### src/rtl/mem_port_arbiter_pkg.sv
// ---------------------------------------------------------------------------
// mem_port_arbiter_pkg
// Shared definitions for the instruction/data memory port arbiter.
// Holds the grant FSM state encodings and the owner codes so that the
// hazard unit and the testbench decode the arbiter the same way.
//   arb_state_t : IDLE=0, FETCH=1, DATA=2
//   arb_owner_t : which requester currently owns the memory port
//   owner_of()  : maps a grant state onto its owner
// ---------------------------------------------------------------------------
package mem_port_arbiter_pkg;

  typedef enum logic [1:0] {
    IDLE  = 2'd0,
    FETCH = 2'd1,
    DATA  = 2'd2
  } arb_state_t;

  typedef enum logic [1:0] {
    OWNER_NONE = 2'd0,
    OWNER_IF   = 2'd1,
    OWNER_D    = 2'd2
  } arb_owner_t;

  // The owner of the port follows directly from the grant state; IDLE owns
  // nothing, so memory responses seen in IDLE never reach a requester.
  function automatic arb_owner_t owner_of(input arb_state_t s);
    arb_owner_t o;
    o = OWNER_NONE;
    case (s)
      FETCH:   o = OWNER_IF;
      DATA:    o = OWNER_D;
      default: o = OWNER_NONE;
    endcase
    return o;
  endfunction

endpackage

### src/rtl/mem_port_arbiter_register.sv
// ---------------------------------------------------------------------------
// register_32_variable
// Loadable holding register of width N+1 with asynchronous active-high reset.
// Used for the fetch and load read-data holding registers of the arbiter.
//   clk  : rising-edge clock
//   rst  : asynchronous, active-high reset (clears q)
//   load : capture d on the next rising edge
//   d    : data in
//   q    : held data out
// ---------------------------------------------------------------------------
module register_32_variable #(
  parameter int N = 31
) (
  input  logic         clk,
  input  logic         rst,
  input  logic         load,
  input  logic [N:0]   d,
  output logic [N:0]   q
);

  // Keep the last captured word until the next load so the consumer can
  // read it at any time after the ack.
  always_ff @(posedge clk or posedge rst) begin
    if (rst) begin
      q <= '0;
    end else if (load) begin
      q <= d;
    end
  end

endmodule

### src/rtl/mem_port_arbiter.sv
// ---------------------------------------------------------------------------
// mem_port_arbiter
// Shares one single-ported memory between instruction fetch (IF) and
// load/store (MEM). A three-state grant FSM picks an owner, registers the
// owner's request onto the mem_* bus, waits for mem_ready, captures read
// data into a holding register and pulses the owner's ack for one cycle.
// Data accesses win ties, but after STARVE_MAX consecutive data grants with
// a fetch waiting, the next grant is forced to the fetch side.
// Ports:
//   clk, rst                     clock, async active-high reset
//   if_req/if_addr               fetch request and address
//   if_ack/if_rdata              fetch done pulse, held fetched word
//   d_req/d_we/d_addr/d_wdata/d_be  data request (store when d_we=1)
//   d_ack/d_rdata                data done pulse, held load data
//   mem_req/mem_we/mem_addr/mem_wdata/mem_be  registered memory request
//   mem_ready/mem_rdata          memory completion and read data
//   stall                        pipeline stall while a request is pending
// ---------------------------------------------------------------------------
module mem_port_arbiter
  import mem_port_arbiter_pkg::*;
#(
  parameter int AW         = 32,
  parameter int DW         = 32,
  parameter int STARVE_MAX = 4
) (
  input  logic              clk,
  input  logic              rst,
  input  logic              if_req,
  input  logic [AW-1:0]     if_addr,
  output logic              if_ack,
  output logic [DW-1:0]     if_rdata,
  input  logic              d_req,
  input  logic              d_we,
  input  logic [AW-1:0]     d_addr,
  input  logic [DW-1:0]     d_wdata,
  input  logic [DW/8-1:0]   d_be,
  output logic              d_ack,
  output logic [DW-1:0]     d_rdata,
  output logic              mem_req,
  output logic              mem_we,
  output logic [AW-1:0]     mem_addr,
  output logic [DW-1:0]     mem_wdata,
  output logic [DW/8-1:0]   mem_be,
  input  logic              mem_ready,
  input  logic [DW-1:0]     mem_rdata,
  output logic              stall
);

  localparam int CW = (STARVE_MAX < 1) ? 1 : $clog2(STARVE_MAX + 1);
  localparam logic [CW-1:0] STARVE_LIM = CW'(STARVE_MAX);

  arb_state_t    state;
  arb_state_t    state_next;
  logic [CW-1:0] starve_cnt;
  logic          grant_if;
  logic          grant_d;
  logic          done;
  logic          if_load;
  logic          d_load;

  // Next-state and grant decisions. Arbitration only happens in an IDLE
  // cycle that is not also an ack cycle, so a requester still holding its
  // request during its own ack is not granted a second time; the request is
  // looked at again in the following IDLE cycle. In FETCH/DATA the FSM just
  // waits for the memory to complete.
  always_comb begin
    state_next = state;
    grant_if   = 1'b0;
    grant_d    = 1'b0;
    done       = 1'b0;
    case (state)
      IDLE: begin
        if (!if_ack && !d_ack) begin
          if (if_req && d_req) begin
            if (starve_cnt == STARVE_LIM) begin
              grant_if = 1'b1;
            end else begin
              grant_d = 1'b1;
            end
          end else if (if_req) begin
            grant_if = 1'b1;
          end else if (d_req) begin
            grant_d = 1'b1;
          end
        end
        if (grant_if) begin
          state_next = FETCH;
        end else if (grant_d) begin
          state_next = DATA;
        end
      end
      FETCH, DATA: begin
        if (mem_ready) begin
          done       = 1'b1;
          state_next = IDLE;
        end
      end
      default: begin
        state_next = IDLE;
      end
    endcase
  end

  // Grant FSM state register; an async reset abandons any in-flight access.
  always_ff @(posedge clk or posedge rst) begin
    if (rst) begin
      state <= IDLE;
    end else begin
      state <= state_next;
    end
  end

  // Memory request registers, acks and the starvation counter. On a grant
  // the owner's request is latched and mem_req raised; the bus then stays
  // frozen until the completing edge, which drops mem_req and fires the
  // owner's one-cycle ack. The counter only grows while a fetch is actually
  // waiting behind data grants, and saturates at the limit.
  always_ff @(posedge clk or posedge rst) begin
    if (rst) begin
      mem_req    <= 1'b0;
      mem_we     <= 1'b0;
      mem_addr   <= '0;
      mem_wdata  <= '0;
      mem_be     <= '0;
      if_ack     <= 1'b0;
      d_ack      <= 1'b0;
      starve_cnt <= '0;
    end else begin
      if_ack <= 1'b0;
      d_ack  <= 1'b0;
      if (grant_if) begin
        mem_req    <= 1'b1;
        mem_we     <= 1'b0;
        mem_addr   <= if_addr;
        mem_wdata  <= '0;
        mem_be     <= '1;
        starve_cnt <= '0;
      end else if (grant_d) begin
        mem_req   <= 1'b1;
        mem_we    <= d_we;
        mem_addr  <= d_addr;
        mem_wdata <= d_wdata;
        mem_be    <= d_be;
        if (!if_req) begin
          starve_cnt <= '0;
        end else if (starve_cnt != STARVE_LIM) begin
          starve_cnt <= starve_cnt + CW'(1);
        end
      end
      if (done) begin
        mem_req <= 1'b0;
        if_ack  <= (owner_of(state) == OWNER_IF);
        d_ack   <= (owner_of(state) == OWNER_D);
      end
    end
  end

  // Read data is captured on the completing edge of a read owned by the
  // matching requester; stores leave the load data register untouched.
  assign if_load = mem_ready && (owner_of(state) == OWNER_IF) && !mem_we;
  assign d_load  = mem_ready && (owner_of(state) == OWNER_D)  && !mem_we;

  register_32_variable #(.N(DW-1)) u_if_rdata (
    .clk  (clk),
    .rst  (rst),
    .load (if_load),
    .d    (mem_rdata),
    .q    (if_rdata)
  );

  register_32_variable #(.N(DW-1)) u_d_rdata (
    .clk  (clk),
    .rst  (rst),
    .load (d_load),
    .d    (mem_rdata),
    .q    (d_rdata)
  );

  // Stall drops in the ack cycle itself so the pipeline advances on the
  // edge that ends the access.
  assign stall = (if_req && !if_ack) || (d_req && !d_ack);

endmodule
### config.mk
export PLATFORM = asap7
export DESIGN_NAME = mem_port_arbiter
export DESIGN_NICKNAME = d
export VERILOG_FILES = /design/src/rtl/mem_port_arbiter_pkg.sv /design/src/rtl/mem_port_arbiter_register.sv /design/src/rtl/mem_port_arbiter.sv
export SDC_FILE = /design/constraint.sdc
export NUM_CORES = 1
export LEC_CHECK = 0
export BUFFER_PORTS_ARGS = -buffer_cell BUFx3_ASAP7_75t_R
export CORE_UTILIZATION = 35
export CORNER = BC
export DETAILED_ROUTE_END_ITERATION = 10
export HOLD_SLACK_MARGIN = 5.0
export PLACE_DENSITY_LB_ADDON = 0.05
export SYNTH_ARGS = -nofsm -noshare
export SYNTH_HDL_FRONTEND = slang
export SYNTH_SLANG_ARGS = --single-unit
### constraint.sdc
# times in ps, capacitances in fF
create_clock -name clk -period 615 [get_ports clk]
set_clock_uncertainty 10 [all_clocks]
set_input_delay 61.5 -clock clk [delete_from_list [all_inputs] [get_ports clk]]
set_output_delay 61.5 -clock clk [all_outputs]
set_load 5 [all_outputs]
==> results_tabular.tex, run 1 <==
\begin{tabular}{lr}
\hline
Metric & Value \\
\hline
\multicolumn{2}{l}{\textbf{Final layout}} \\
Most common cell after layout, fill and taps aside & BUFx3\_ASAP7\_75t\_R \\
Number of nets in the layout & $\sim$1,300 \\
N\_diodes & 0 \\
Fraction of layout instances using a drive strength above 1 & between 40\% and 50\% \\
Area growth from synthesis to layout & 42.40\% \\
Top library cells by usage in the layout, fill and taps aside & 275 x BUFx3\_ASAP7\_75t\_R, 176 x INVx1\_ASAP7\_75t\_R, 141 x DFFASRHQNx1\_ASAP7\_75t\_R, 141 x TIEHIx1\_ASAP7\_75t\_R, 72 x BUFx2\_ASAP7\_75t\_R \\
\multicolumn{2}{l}{\textbf{Critical path}} \\
CP arrival & roughly 320 ps \\
Maximum cell stage delay along the critical path & between 70 and 80 ps \\
Cell with the largest stage delay on the worst path & OR4x2\_ASAP7\_75t\_R \\
Cell family with the largest share of critical-path delay & simple AND/OR/NAND/NOR gates \\
Critical path start-end classification & flip-flop to flip-flop \\
Buffers \& Inverters on Critical Path & 1 \\
Category of the worst setup path capture point & flip-flop \\
CP startpoint kind & flip-flop \\
Crit-path max FO & 64 \\
Register-to-register path setup slack & roughly 330 ps \\
Required time of the worst setup path & 651 ps \\
Critical-path cell list & INVx1 -> OR4x2 -> NAND2x1 -> OA21x2 \\
\multicolumn{2}{l}{\textbf{Detailed routing}} \\
Number of design-rule violations left by the first detailed-router iteration & a little under 90 \\
Final antenna-violating net count & 0 \\
Number of detailed-route iterations in the first pass & 4 \\
DRC errors left & 0 \\
Average via count per standard cell & 5.998 \\
Total via count after detailed routing & around 7,500 \\
Routed length per placed instance & about 1.9 um \\
Overall routed net length & 2.415 mm \\
\multicolumn{2}{l}{\textbf{Clock tree}} \\
Clock tree from TritonCTS & done \\
Buffer count from post-CTS setup fixing & 0 \\
Number of levels in the clock H-tree & 4 \\
Clock net sink count & $\sim$140 \\
Clock Pin Slew Worst Setup and Hold Paths & 13 ps \\
Worst skew pair latency & between 60 and 70 ps \\
Maximum buffer depth of the clock tree & 2 \\
Num CTS Buffers & 17 \\
Root Buffer Master & BUFx4\_ASAP7\_75t\_R \\
\multicolumn{2}{l}{\textbf{Timing}} \\
Fin. max-slew vios & 0 \\
Max\_slew headroom & between 10\% and 20\% \\
Final setup TNS & 0 ps \\
Final setup violation count & 0 \\
Hold Fails Final Rpt & 0 \\
Final critical-path share of the clock period & around 47\% \\
Worst Tran Pin Value & 272.5 ps \\
RSZ-0062 raised after global routing & no \\
Minimum period implied by the final worst setup slack & around 290 ps \\
Highest Clock Rate & about 3500 MHz \\
\multicolumn{2}{l}{\textbf{Global routing}} \\
Wire length of the first global-routing pass & roughly 3.7 mm \\
Pin count of the biggest net entering global routing & 88 \\
All-layer global routing usage & 8.368\% \\
Vias in the first global route & approximately 7,000 \\
GRT overflow & 0 \\
\multicolumn{2}{l}{\textbf{Power and ir drop}} \\
Worst IR drop on VDD & 5329 uV \\
Power Dens Cells & around 15,000 nW/um\^{}2 \\
Leakage & between 60 and 70 nW \\
Switching part of the total & between 40\% and 50\% \\
Power Total & approximately 2.1 mW \\
Share of power burned in registers & a little under a third \\
Combinational share of power & a little over half \\
Internal power contribution & 1.270 mW \\
Power share of the clock group & 15.8\% \\
Switching Power & about 0.85 mW \\
\multicolumn{2}{l}{\textbf{Synthesis}} \\
Cell variety after synth & 28 \\
Largest cells by area after synthesis & DFFASRHQNx1\_ASAP7\_75t\_R 56\%, INVx1\_ASAP7\_75t\_R 8.0\%, AO22x1\_ASAP7\_75t\_R 7.2\% \\
Area of the mapped netlist & slightly below 100 sq um \\
Share of Yosys cell area claimed by the top area cell type & between 50\% and 60\% \\
Most area-hungry cell type in the Yosys netlist & DFFASRHQNx1\_ASAP7\_75t\_R \\
Flip-flop and latch count after synthesis & $\sim$140 \\
Post-Syn Area per Cell & roughly 0.15 sq um \\
Mapped Cells & about 650 \\
Sequential share of the synthesized area & 55.52\% \\
Synthesis Warnings & 1 \\
\multicolumn{2}{l}{\textbf{Die}} \\
I/O pin total & roughly 280 \\
Full die area & around 350 sq um \\
Die height & approximately 19 um \\
Number of rows created at floorplan & 61 \\
Effective utilization at floorplan & between 30\% and 40\% \\
Placeable core region & $\sim$270 sq um \\
Width of the chip & between 15 and 20 um \\
\multicolumn{2}{l}{\textbf{Worst hold path}} \\
Type of the most critical hold path & input pin to flip-flop \\
\multicolumn{2}{l}{\textbf{Run}} \\
Max-cap violations & 0 \\
\multicolumn{2}{l}{\textbf{Placed design}} \\
Routability congestion estimate & $\sim$0.54 \\
IO buf count & 274 \\
DPL Wire Length & 1.642 mm \\
\multicolumn{2}{l}{\textbf{Status}} \\
Run status & complete, no violations \\
\hline
\end{tabular}
## synth_stat cells
master and instances:
AND2x4_ASAP7_75t_R 1, BUFx4f_ASAP7_75t_R 1, AO22x2_ASAP7_75t_R 10, OA31x2_ASAP7_75t_R 1, AND3x1_ASAP7_75t_R 6, OR4x1_ASAP7_75t_R 5
NAND2x1_ASAP7_75t_R 66, BUFx6f_ASAP7_75t_R 2, INVx1_ASAP7_75t_R 177, AO21x1_ASAP7_75t_R 34, OR2x6_ASAP7_75t_R 1, AND4x2_ASAP7_75t_R 1
AND5x1_ASAP7_75t_R 1, OA21x2_ASAP7_75t_R 68, BUFx2_ASAP7_75t_R 20, AO22x1_ASAP7_75t_R 53, OR2x2_ASAP7_75t_R 6, NAND2x2_ASAP7_75t_R 2
OAI21x1_ASAP7_75t_R 29, DFFASRHQNx1_ASAP7_75t_R 141, AOI22x1_ASAP7_75t_R 4, OR3x1_ASAP7_75t_R 1, NOR2x1_ASAP7_75t_R 1, TIEHIx1_ASAP7_75t_R 1
OA211x2_ASAP7_75t_R 4, AOI211x1_ASAP7_75t_R 1, BUFx3_ASAP7_75t_R 16, BUFx12f_ASAP7_75t_R 1
## metrics by stage
| step | setup WS [ps] | hold WS [ps] | cells | utilization, % | cell area (sq um) |
|---|---|---|---|---|---|
| final | 328.4 | 10.45 | 1254 | 50.38 | 137.1 |
| after global routing | 328.9 | 6.288 | 1254 | 50.38 | 137.1 |
| after CTS | 349.7 | 8.060 | 1252 | 50.23 | 136.7 |
| after detailed placement | 336.2 | 28.40 | 1151 | 46.50 | 126.5 |
| after global placement | 339.6 | 28.47 | 1151 | 46.50 | 126.5 |
| after floorplan | 280.1 | 27.19 | 794 | - | 102.4 |
## area by class of cell
class / count / area [sq um]
sequential: 141 / 53.45
tie: 141 / 6.167
tap: 122 / 3.558
fill: 1477 / 135.1
inverter: 177 / 7.771
clock buffer: 20 / 3.849
timing repair buffer: 347 / 29.55
clock inverter: 11 / 1.210
multi-input combinational: 295 / 31.54
## layer usage
layer  routed length, um  track usage [%]  vias up
M7                     0                0        -
M6                     0                0        0
M5                   177            4.092        0
M4                   226            3.489      173
M3                  1082            15.19      429
M2                   930            18.94     4075
M1                     -                -     2844
## cell families after synthesis
group	Yosys count	share of synthesized area, %
buffers and inverters	217	11.71
AOI/OAI and AO/OA	204	24.05
DFF	141	55.52
and+or+nand+nor	91	8.678
other	1	0.04543
## repair_timing
item / in CTS / in global routing
hold buffers: 70 / 1
gates resized for setup: 0 / 0
setup endpoints to repair: 0 / 0
hold endpoints to repair: 103 / 16
## state kept, by name, summed over array words and instances (netlist names)
register      cells
mem_addr         32
mem_wdata        32
u_d_rdata.q      32
u_if_rdata.q     32
mem_be            4
starve_cnt        3
state             2
d_ack             1
if_ack            1
mem_req           1
mem_we            1
## final timing paths
path                                       start                          end  depth (start not counted)
setup / recovery            state[0]$_DFFE_PP0P_  u_d_rdata.q[20]$_DFFE_PP0P_                          4
hold / removal                        d_addr[27]     mem_addr[27]$_DFFE_PP0P_                          4
setup reg to reg            state[0]$_DFFE_PP0P_  u_d_rdata.q[20]$_DFFE_PP0P_                          4
hold reg to reg            mem_be[3]$_DFFE_PP0P_        mem_be[3]$_DFFE_PP0P_                          1
max in group asynchronous                    rst    mem_wdata[17]$_DFFE_PP0P_                          5
min in group asynchronous                    rst    mem_wdata[28]$_DFFE_PP0P_                          3
## power groups by stage
stage	combinational, mW	clock, mW	sequential [mW]
finish	1.11	0.334	0.672
global route	1.16	0.351	0.680
CTS	1.12	0.342	0.673
detailed placement	1.10	0	0.679
global placement	1.10	0	0.681
floorplan	0.798	0	0.673
## worst min-delay path: cells and delay by family
family / cells / cell delay [ps]
buf+inv: 2 / 15
compound gates: 2 / 18
No activity file was read; power rests on OpenSTA's default activity.
==> run 2, diff against run 1 <==
--- a/config.mk
+++ b/config.mk
@@ -5,6 +5,7 @@
 export SDC_FILE = /design/constraint.sdc
 export NUM_CORES = 1
 export LEC_CHECK = 0
+export ABC_AREA = 1
 export BUFFER_PORTS_ARGS = -buffer_cell BUFx3_ASAP7_75t_R
 export CORE_UTILIZATION = 35
 export CORNER = BC
==> constraint.sdc (replaced) <==
# times in ps, capacitances in fF
create_clock -name clk -period 255 [get_ports clk]
set_clock_uncertainty 10 [all_clocks]
set_input_delay 25.5 -clock clk [delete_from_list [all_inputs] [get_ports clk]]
set_output_delay 25.5 -clock clk [all_outputs]
set_load 5 [all_outputs]
==> run 2 against run 1 <==
Against the previous run:
- die area up 3.7%
- cell count is 40% higher
- global-route usage is 0.73 points higher
- count of clock-buffer cells in the layout fell by 1
- synthesized cell count is 11% higher
- sequential cell count unchanged
- cell area grew 27%
==> results_tabular.tex, run 2 <==
\begin{tabular}{lr}
\hline
Metric & Value \\
\hline
\multicolumn{2}{l}{\textbf{Status}} \\
Run status & complete, no violations (unchanged) \\
\multicolumn{2}{l}{\textbf{Final layout}} \\
Area growth from synthesis to layout & 73.08\% (was 42.40\%) \\
Share of the core filled with cells & 61.52\% (was 50.38\%) \\
Fraction of layout instances using a drive strength above 1 & 52.11\% (was 41.96\%) \\
Sequential cell area & 53.45 sq um (unchanged) \\
Most common cell after layout, fill and taps aside & BUFx2\_ASAP7\_75t\_R (was BUFx3\_ASAP7\_75t\_R) \\
Count of placed standard cells in the final layout, fillers left out & 1,761 (was 1,254) \\
Multi-input gate area in the final layout & 35.65 sq um (was 31.54 sq um) \\
Number of filler cells placed in the layout & 1,599 (was 1,477) \\
Top library cells by usage in the layout, fill and taps aside & 484 x BUFx2\_ASAP7\_75t\_R, 286 x BUFx3\_ASAP7\_75t\_R, 183 x INVx1\_ASAP7\_75t\_R (was 275 x BUFx3\_ASAP7\_75t\_R, 176 x INVx1\_ASAP7\_75t\_R, 141 x DFFASRHQNx1\_ASAP7\_75t\_R, 141 x TIEHIx1\_ASAP7\_75t\_R, 72 x BUFx2\_ASAP7\_75t\_R) \\
Number of nets in the layout & 1,762 (was 1,258) \\
N\_diodes & 0 (unchanged) \\
Final non-filler cell area & 173.5 sq um (was 137.1 sq um) \\
\multicolumn{2}{l}{\textbf{Run}} \\
Max-cap violations & 0 (unchanged) \\
\multicolumn{2}{l}{\textbf{Critical path}} \\
Critical path start-end classification & flip-flop to flip-flop (unchanged) \\
Crit-path max FO & 18 (was 64) \\
Buffers \& Inverters on Critical Path & 4 (was 1) \\
Worst reg2reg path startpoint & state[1]\$\_DFFE\_PP0P\_ (was state[0]\$\_DFFE\_PP0P\_) \\
Required time of the worst setup path & 292 ps (was 651 ps) \\
CP startpoint kind & flip-flop (unchanged) \\
Terminus of the critical flop-to-flop path & mem\_addr[4]\$\_DFFE\_PP0P\_ (was u\_d\_rdata.q[20]\$\_DFFE\_PP0P\_) \\
CP arrival & 275 ps (was 322 ps) \\
Cell depth of the worst flop-to-flop path & 9 (was 4) \\
Critical-path cell list & NAND2x1 -> AOI21x1 -> NAND2x2 -> INVx1 -> BUFx3 -> OAI21x1 -> BUFx2 -> OAI21x1 -> BUFx2 (was INVx1 -> OR4x2 -> NAND2x1 -> OA21x2) \\
Category of the worst setup path capture point & flip-flop (unchanged) \\
Register-to-register path setup slack & 17 ps (was 328 ps) \\
Maximum cell stage delay along the critical path & 55 ps (was 79 ps) \\
Cell with the largest stage delay on the worst path & DFFASRHQNx1\_ASAP7\_75t\_R (was OR4x2\_ASAP7\_75t\_R) \\
Cell family with the largest share of critical-path delay & buffers and inverters (was simple AND/OR/NAND/NOR gates) \\
\multicolumn{2}{l}{\textbf{Synthesis}} \\
Largest cells by area after synthesis & DFFASRHQNx1\_ASAP7\_75t\_R 53\%, AO21x1\_ASAP7\_75t\_R 8.8\%, INVx1\_ASAP7\_75t\_R 8.0\% (was DFFASRHQNx1\_ASAP7\_75t\_R 56\%, INVx1\_ASAP7\_75t\_R 8.0\%, AO22x1\_ASAP7\_75t\_R 7.2\%) \\
Asr flop ratio synth & 100.0\% (unchanged) \\
Compound-cell area share of the yosys netlist & 21.42\% (was 24.05\%) \\
Synthesis Warnings & 1 (unchanged) \\
Post-Syn Area per Cell & 0.1377 sq um (was 0.1472 sq um) \\
Post-synthesis share of cell area spent on full adders, half adders and majority gates & 0\% (unchanged) \\
Most used standard cells in the synthesized netlist & 184 x INVx1\_ASAP7\_75t\_R, 141 x DFFASRHQNx1\_ASAP7\_75t\_R, 101 x AO21x1\_ASAP7\_75t\_R (was 177 x INVx1\_ASAP7\_75t\_R, 141 x DFFASRHQNx1\_ASAP7\_75t\_R, 68 x OA21x2\_ASAP7\_75t\_R) \\
Library cell with the highest instance count after synthesis & INVx1\_ASAP7\_75t\_R (unchanged) \\
Combinational family with the most area after synthesis & compound AO/OA/AOI/OAI gates (unchanged) \\
Flip-flop cell with the highest count after synthesis & DFFASRHQNx1\_ASAP7\_75t\_R (unchanged) \\
Share of Yosys cell area claimed by the top area cell type & 53.32\% (was 55.52\%) \\
Area of the mapped netlist & 100.3 sq um (was 96.27 sq um) \\
Flip-flop and latch count after synthesis & 141 (unchanged) \\
Mapped Cells & 728 (was 654) \\
Area share of xor/xnor cells in the synthesized design & 0\% (unchanged) \\
Sequential share of the synthesized area & 53.32\% (was 55.52\%) \\
Cell variety after synth & 19 (was 28) \\
Simple-gate area share of the yosys netlist & 14.08\% (was 8.678\%) \\
Most area-hungry cell type in the Yosys netlist & DFFASRHQNx1\_ASAP7\_75t\_R (unchanged) \\
\multicolumn{2}{l}{\textbf{Timing}} \\
Worst Tran Pin Value & 146.9 ps (was 272.5 ps) \\
Highest Clock Rate & 4205 MHz (was 3490 MHz) \\
Final critical-path share of the clock period & 93.26\% (was 46.60\%) \\
Minimum period implied by the final worst setup slack & 237.8 ps (was 286.6 ps) \\
Final setup TNS & 0 ps (unchanged) \\
Hold Fails Final Rpt & 0 (unchanged) \\
Final setup violation count & 0 (unchanged) \\
Fin. max-slew vios & 0 (unchanged) \\
Max\_slew headroom & 54.09\% (was 14.86\%) \\
RSZ-0062 raised after global routing & no (unchanged) \\
Minimum hold slack & 6.154 ps (was 10.45 ps) \\
Fin worst setup slack & 17.18 ps (was 328.4 ps) \\
\multicolumn{2}{l}{\textbf{Placed design}} \\
IO buf count & 274 (unchanged) \\
Post-placement worst setup slack & 48.99 ps (was 336.2 ps) \\
DPL Wire Length & 1.785 mm (was 1.642 mm) \\
DP Cell Count & 1,246 (was 1,151) \\
Area after DPL & 133.0 sq um (was 126.5 sq um) \\
Routability congestion estimate & 0.5392 (unchanged) \\
\multicolumn{2}{l}{\textbf{Clock tree}} \\
Clock net sink count & 141 (unchanged) \\
Worst skew pair latency & 62 ps (about the same) \\
Clock tree from TritonCTS & done (unchanged) \\
Post-cts repair resize count & 0 (unchanged) \\
Maximum buffer depth of the clock tree & 2 (unchanged) \\
Number of levels in the clock H-tree & 4 (unchanged) \\
Clock Pin Slew Worst Setup and Hold Paths & 12 ps (was 13 ps) \\
Num CTS Buffers & 17 (unchanged) \\
Post-CTS Hold Buffers & 257 (was 70) \\
Buffer count from post-CTS setup fixing & 0 (unchanged) \\
Root Buffer Master & BUFx4\_ASAP7\_75t\_R (unchanged) \\
\multicolumn{2}{l}{\textbf{Detailed routing}} \\
Number of detailed-route iterations in the first pass & 4 (unchanged) \\
Total via count after detailed routing & 9,747 (was 7,521) \\
Final antenna-violating net count & 0 (unchanged) \\
Routed length per placed instance & 1.604 um (was 1.926 um) \\
DRC errors left & 0 (unchanged) \\
Average via count per standard cell & 5.535 (was 5.998) \\
Overall routed net length & 2.824 mm (was 2.415 mm) \\
Number of design-rule violations left by the first detailed-router iteration & 93 (was 88) \\
\multicolumn{2}{l}{\textbf{Worst hold path}} \\
Type of the most critical hold path & input pin to flip-flop (unchanged) \\
Depth of the worst hold-timing path & 6 (was 4) \\
End point of the worst hold path & u\_d\_rdata.q[28]\$\_DFFE\_PP0P\_ (was mem\_addr[27]\$\_DFFE\_PP0P\_) \\
Startpoint of the tightest hold check path & mem\_rdata[28] (was d\_addr[27]) \\
\multicolumn{2}{l}{\textbf{Die}} \\
Effective utilization at floorplan & 35.55\% (was 35.37\%) \\
Die height & 18.92 um (was 18.58 um) \\
I/O pin total & 275 (unchanged) \\
Full die area & 358.1 sq um (was 345.4 sq um) \\
Placeable core region & 282.0 sq um (was 272.2 sq um) \\
Number of rows created at floorplan & 62 (was 61) \\
Width of the chip & 18.92 um (was 18.58 um) \\
\multicolumn{2}{l}{\textbf{Global routing}} \\
Wire length of the first global-routing pass & 4.200 mm (was 3.669 mm) \\
GRT overflow & 0 (unchanged) \\
Vias in the first global route & 8,530 (was 7,114) \\
All-layer global routing usage & 9.093\% (was 8.368\%) \\
Pin count of the biggest net entering global routing & 48 (was 88) \\
\multicolumn{2}{l}{\textbf{Power and ir drop}} \\
Power Dens Cells & 33,360 nW/um\^{}2 (was 15,450 nW/um\^{}2) \\
Power Total & 5.788 mW (was 2.118 mW) \\
Worst IR drop on VDD & 9954 uV (was 5329 uV) \\
Leakage & 85.75 nW (was 65.73 nW) \\
\hline
\end{tabular}
## run 2: changes by cell type in the layout (fill, tap and decap cells not counted), sizes merged, moves of 62 or more
cell,change
OA21,-66
AO22,-62
AO21,+67
NOR2,+65
BUF,+428
## run 2: cell type report
| cell class | instances | share of cell area (%) |
|---|---|---|
| clock inverter | 13 | 0.9747 |
| sequential | 141 | 30.80 |
| tie | 141 | 3.554 |
| timing repair buffer | 776 | 35.30 |
| tap | 124 | 2.084 |
| clock buffer | 19 | 2.084 |
| multi-input combinational | 363 | 20.54 |
| inverter | 184 | 4.655 |
## run 2: worst min-delay path: cells and delay by family
kind	cells	cell delay [ps]
AND/OR/NAND/NOR	1	9
buffers and inverters	4	42
AO/OA/AOI/OAI	1	13
## run 2: per-layer routing
layer  GRT usage, %  wire length, um  vias to the layer above
M3            18.25             1395                      543
M7                0                0                        -
M5            2.725              125                        0
M2            19.46             1037                     5190
M4            4.225              265                      167
M1                -                -                     3847
M6                0                0                        0
## run 2: cells by family (layout without fill, tap and decap cells)
family	count (synthesis)	count (layout)
AOI/OAI and AO/OA	208	208
buffers and inverters	223	992
DFF	141	141
other	1	141
and+or+nand+nor	155	155
## run 2: power by group
| part | leakage, nW | total [mW] | internal [mW] | switching, mW |
|---|---|---|---|---|
| Sequential | 16.0 | 1.53 | 1.39 | 0.147 |
| Clock | 4.40 | 0.816 | 0.429 | 0.387 |
| Combinational | 65.4 | 3.44 | 1.55 | 1.89 |
## run 2: worst max path at each step
| stage | startpoint | depth (start not counted) | endpoint |
|---|---|---|---|
| floorplan | state[1]$_DFFE_PP0P_ | 7 | starve_cnt[2]$_DFFE_PP0P_ |
| global placement | state[1]$_DFFE_PP0P_ | 7 | mem_addr[16]$_DFFE_PP0P_ |
| detailed placement | state[1]$_DFFE_PP0P_ | 7 | mem_addr[4]$_DFFE_PP0P_ |
| CTS | state[1]$_DFFE_PP0P_ | 8 | mem_addr[4]$_DFFE_PP0P_ |
| global route | state[1]$_DFFE_PP0P_ | 9 | mem_addr[9]$_DFFE_PP0P_ |
| finish | state[1]$_DFFE_PP0P_ | 9 | mem_addr[4]$_DFFE_PP0P_ |
==> run 3, diff against run 2 <==
--- a/config.mk
+++ b/config.mk
@@ -11,7 +11,8 @@
 export CORNER = BC
 export DETAILED_ROUTE_END_ITERATION = 10
 export HOLD_SLACK_MARGIN = 5.0
-export PLACE_DENSITY_LB_ADDON = 0.05
+export MAX_ROUTING_LAYER = M5
+export RECOVER_POWER = 100
 export SYNTH_ARGS = -nofsm -noshare
 export SYNTH_HDL_FRONTEND = slang
 export SYNTH_SLANG_ARGS = --single-unit
==> run 3 against run 2 <==
Against the previous run:
- power fell by 2.2%
- cell area fell by 1.4%
- maximum frequency fell by 0.18%
- critical path type unchanged
- critical endpoint is now mem_wdata[24]$_DFFE_PP0P_
==> results_tabular.tex, run 3 (synthesis results as in run 2) <==
\begin{tabular}{lr}
\hline
Metric & Value \\
\hline
\multicolumn{2}{l}{\textbf{Status}} \\
Run status & complete, no violations (unchanged) \\
\multicolumn{2}{l}{\textbf{Clock tree}} \\
Number of levels in the clock H-tree & 4 (unchanged) \\
Post-cts repair resize count & 0 (unchanged) \\
Clock net sink count & 141 (unchanged) \\
Worst skew pair latency & 63 ps (was 62 ps) \\
Num CTS Buffers & 17 (unchanged) \\
Root Buffer Master & BUFx4\_ASAP7\_75t\_R (unchanged) \\
Maximum buffer depth of the clock tree & 2 (unchanged) \\
Clock tree from TritonCTS & done (unchanged) \\
Clock Pin Slew Worst Setup and Hold Paths & 11 ps (was 12 ps) \\
\multicolumn{2}{l}{\textbf{Timing}} \\
Final setup TNS & 0 ps (unchanged) \\
Max\_slew headroom & 33.31\% (was 54.09\%) \\
Final setup violation count & 0 (unchanged) \\
Hold Fails Final Rpt & 0 (unchanged) \\
Highest Clock Rate & 4197 MHz (was 4205 MHz) \\
Fin. max-slew vios & 0 (unchanged) \\
RSZ-0062 raised after global routing & no (unchanged) \\
Minimum period implied by the final worst setup slack & 238.3 ps (was 237.8 ps) \\
Final critical-path share of the clock period & 93.43\% (was 93.26\%) \\
Worst Tran Pin Value & 213.4 ps (was 146.9 ps) \\
Fin worst setup slack & 16.75 ps (was 17.18 ps) \\
\multicolumn{2}{l}{\textbf{Final layout}} \\
Area growth from synthesis to layout & 70.58\% (was 73.08\%) \\
Number of filler cells placed in the layout & 1,550 (was 1,599) \\
Top library cells by usage in the layout, fill and taps aside & 631 x BUFx2\_ASAP7\_75t\_R, 184 x INVx1\_ASAP7\_75t\_R, 142 x BUFx3\_ASAP7\_75t\_R (was 484 x BUFx2\_ASAP7\_75t\_R, 286 x BUFx3\_ASAP7\_75t\_R, 183 x INVx1\_ASAP7\_75t\_R) \\
Number of nets in the layout & 1,761 (was 1,762) \\
Multi-input gate area in the final layout & 35.65 sq um (unchanged) \\
Fraction of layout instances using a drive strength above 1 & 51.99\% (was 52.11\%) \\
Sequential cell area & 53.45 sq um (unchanged) \\
N\_diodes & 0 (unchanged) \\
Most common cell after layout, fill and taps aside & BUFx2\_ASAP7\_75t\_R (unchanged) \\
Share of the core filled with cells & 60.63\% (was 61.52\%) \\
\multicolumn{2}{l}{\textbf{Critical path}} \\
CP arrival & 275 ps (about the same) \\
Category of the worst setup path capture point & flip-flop (unchanged) \\
CP startpoint kind & flip-flop (unchanged) \\
Required time of the worst setup path & 292 ps (about the same) \\
Critical-path cell list & NAND2x1 -> AOI21x1 -> NAND2x2 -> BUFx6f -> AND2x2 -> AO21x1 -> BUFx2 (was NAND2x1 -> AOI21x1 -> NAND2x2 -> INVx1 -> BUFx3 -> OAI21x1 -> BUFx2 -> OAI21x1 -> BUFx2) \\
Cell with the largest stage delay on the worst path & DFFASRHQNx1\_ASAP7\_75t\_R (unchanged) \\
Critical path start-end classification & flip-flop to flip-flop (unchanged) \\
Crit-path max FO & 60 (was 18) \\
Maximum cell stage delay along the critical path & 55 ps (about the same) \\
\multicolumn{2}{l}{\textbf{Detailed routing}} \\
DRC errors left & 0 (unchanged) \\
Routed length per placed instance & 1.629 um (was 1.604 um) \\
Number of detailed-route iterations in the first pass & 5 (was 4) \\
Final antenna-violating net count & 0 (unchanged) \\
Overall routed net length & 2.865 mm (was 2.824 mm) \\
Number of design-rule violations left by the first detailed-router iteration & 158 (was 93) \\
Average via count per standard cell & 5.542 (was 5.535) \\
Total via count after detailed routing & 9,748 (was 9,747) \\
\multicolumn{2}{l}{\textbf{Die}} \\
I/O pin total & 275 (unchanged) \\
Width of the chip & 18.92 um (unchanged) \\
Number of rows created at floorplan & 62 (unchanged) \\
Die height & 18.92 um (unchanged) \\
Full die area & 358.1 sq um (unchanged) \\
Effective utilization at floorplan & 35.55\% (unchanged) \\
Placeable core region & 282.0 sq um (unchanged) \\
\multicolumn{2}{l}{\textbf{Global routing}} \\
Pin count of the biggest net entering global routing & 61 (was 48) \\
GRT overflow & 0 (unchanged) \\
Vias in the first global route & 8,475 (was 8,530) \\
Wire length of the first global-routing pass & 4.157 mm (was 4.200 mm) \\
All-layer global routing usage & 11.80\% (was 9.093\%) \\
\multicolumn{2}{l}{\textbf{Worst hold path}} \\
Type of the most critical hold path & input pin to flip-flop (unchanged) \\
\multicolumn{2}{l}{\textbf{Placed design}} \\
Routability congestion estimate & 0.6010 (was 0.5392) \\
Post-placement worst setup slack & 48.81 ps (was 48.99 ps) \\
IO buf count & 274 (unchanged) \\
DPL Wire Length & 1.808 mm (was 1.785 mm) \\
\multicolumn{2}{l}{\textbf{Run}} \\
Max-cap violations & 0 (unchanged) \\
\multicolumn{2}{l}{\textbf{Power and ir drop}} \\
Worst IR drop on VDD & 8878 uV (was 9954 uV) \\
Power Dens Cells & 33,110 nW/um\^{}2 (was 33,360 nW/um\^{}2) \\
Leakage & 82.23 nW (was 85.75 nW) \\
\hline
\end{tabular}
==> run 3: changes by cell type in the layout (fill, tap and decap cells not counted), sizes merged <==
| cell | delta |
|---|---|
| INV | -2 |
| BUF | +1 |
| CKINVDC | -1 |
==> run 3: path summary, 6_finish.rpt <==
| path | cells after the start | slack [ps] | endpoint | from |
|---|---|---|---|---|
| max | 7 | 17 | mem_wdata[24]$_DFFE_PP0P_ | state[1]$_DFFE_PP0P_ |
| min | 6 | 5 | u_d_rdata.q[9]$_DFFE_PP0P_ | mem_rdata[9] |
| max reg2reg | 7 | 17 | mem_wdata[24]$_DFFE_PP0P_ | state[1]$_DFFE_PP0P_ |
| min reg2reg | 1 | 37 | mem_req$_DFFE_PP0P_ | mem_req$_DFFE_PP0P_ |
| max in group asynchronous | 6 | 89 | mem_addr[13]$_DFFE_PP0P_ | rst |
| min in group asynchronous | 5 | 44 | mem_we$_DFFE_PP0P_ | rst |
==> run 3: layer usage <==
layer	wire length (um)	up-vias	global-route usage, %
M1	-	3844	-
M2	1025	5159	19.66
M3	1442	590	17.98
M4	258	155	3.280
M5	139	0	3.509
M6	0	0	-
M7	0	-	-
==> run 3: stage by stage <==
step	instance area, sq um	total power, mW	cells	hold WS (ps)
2_1_floorplan	106.4	3.620	868	10.80
3_3_place_gp	132.9	4.445	1246	24.72
3_5_place_dp	132.9	4.453	1246	25.24
4_1_cts	156.9	5.662	1534	-24.99
6_report	171.0	5.662	1759	5.327
5_1_grt	171.0	5.848	1759	5.285
==> run 3: layout make-up <==
class	instances	area share, %
Tap cell	124	2.114
Sequential cell	141	31.26
Inverter	184	4.706
Clock buffer	21	2.421
Timing Repair Buffer	775	34.38
Tie cell	141	3.606
Multi-Input combinational cell	363	20.85
Clock inverter	10	0.6735
==> run 3: power breakdown <==
group	internal [mW]	total [mW]	switching [mW]	leakage [nW]
combinational	1.40	3.28	1.88	61.6
sequential	1.39	1.54	0.150	16.0
clock	0.480	0.845	0.365	4.67
total	3.27	5.66	2.39	82.2
==> run 3: timing repair <==
action                                  4_1_cts  5_1_grt
endpoints found under the hold margin       187      129
endpoints found under the setup margin        0        0
hold buffers                                257      225
setup buffers                                 0        0
==> run 3: worst max-delay path: cells and delay by family (launching register included) <==
family,cells,cell delay [ps]
buf+inv,2,36
compound gates,2,26
simple gates,3,59
flops,1,55
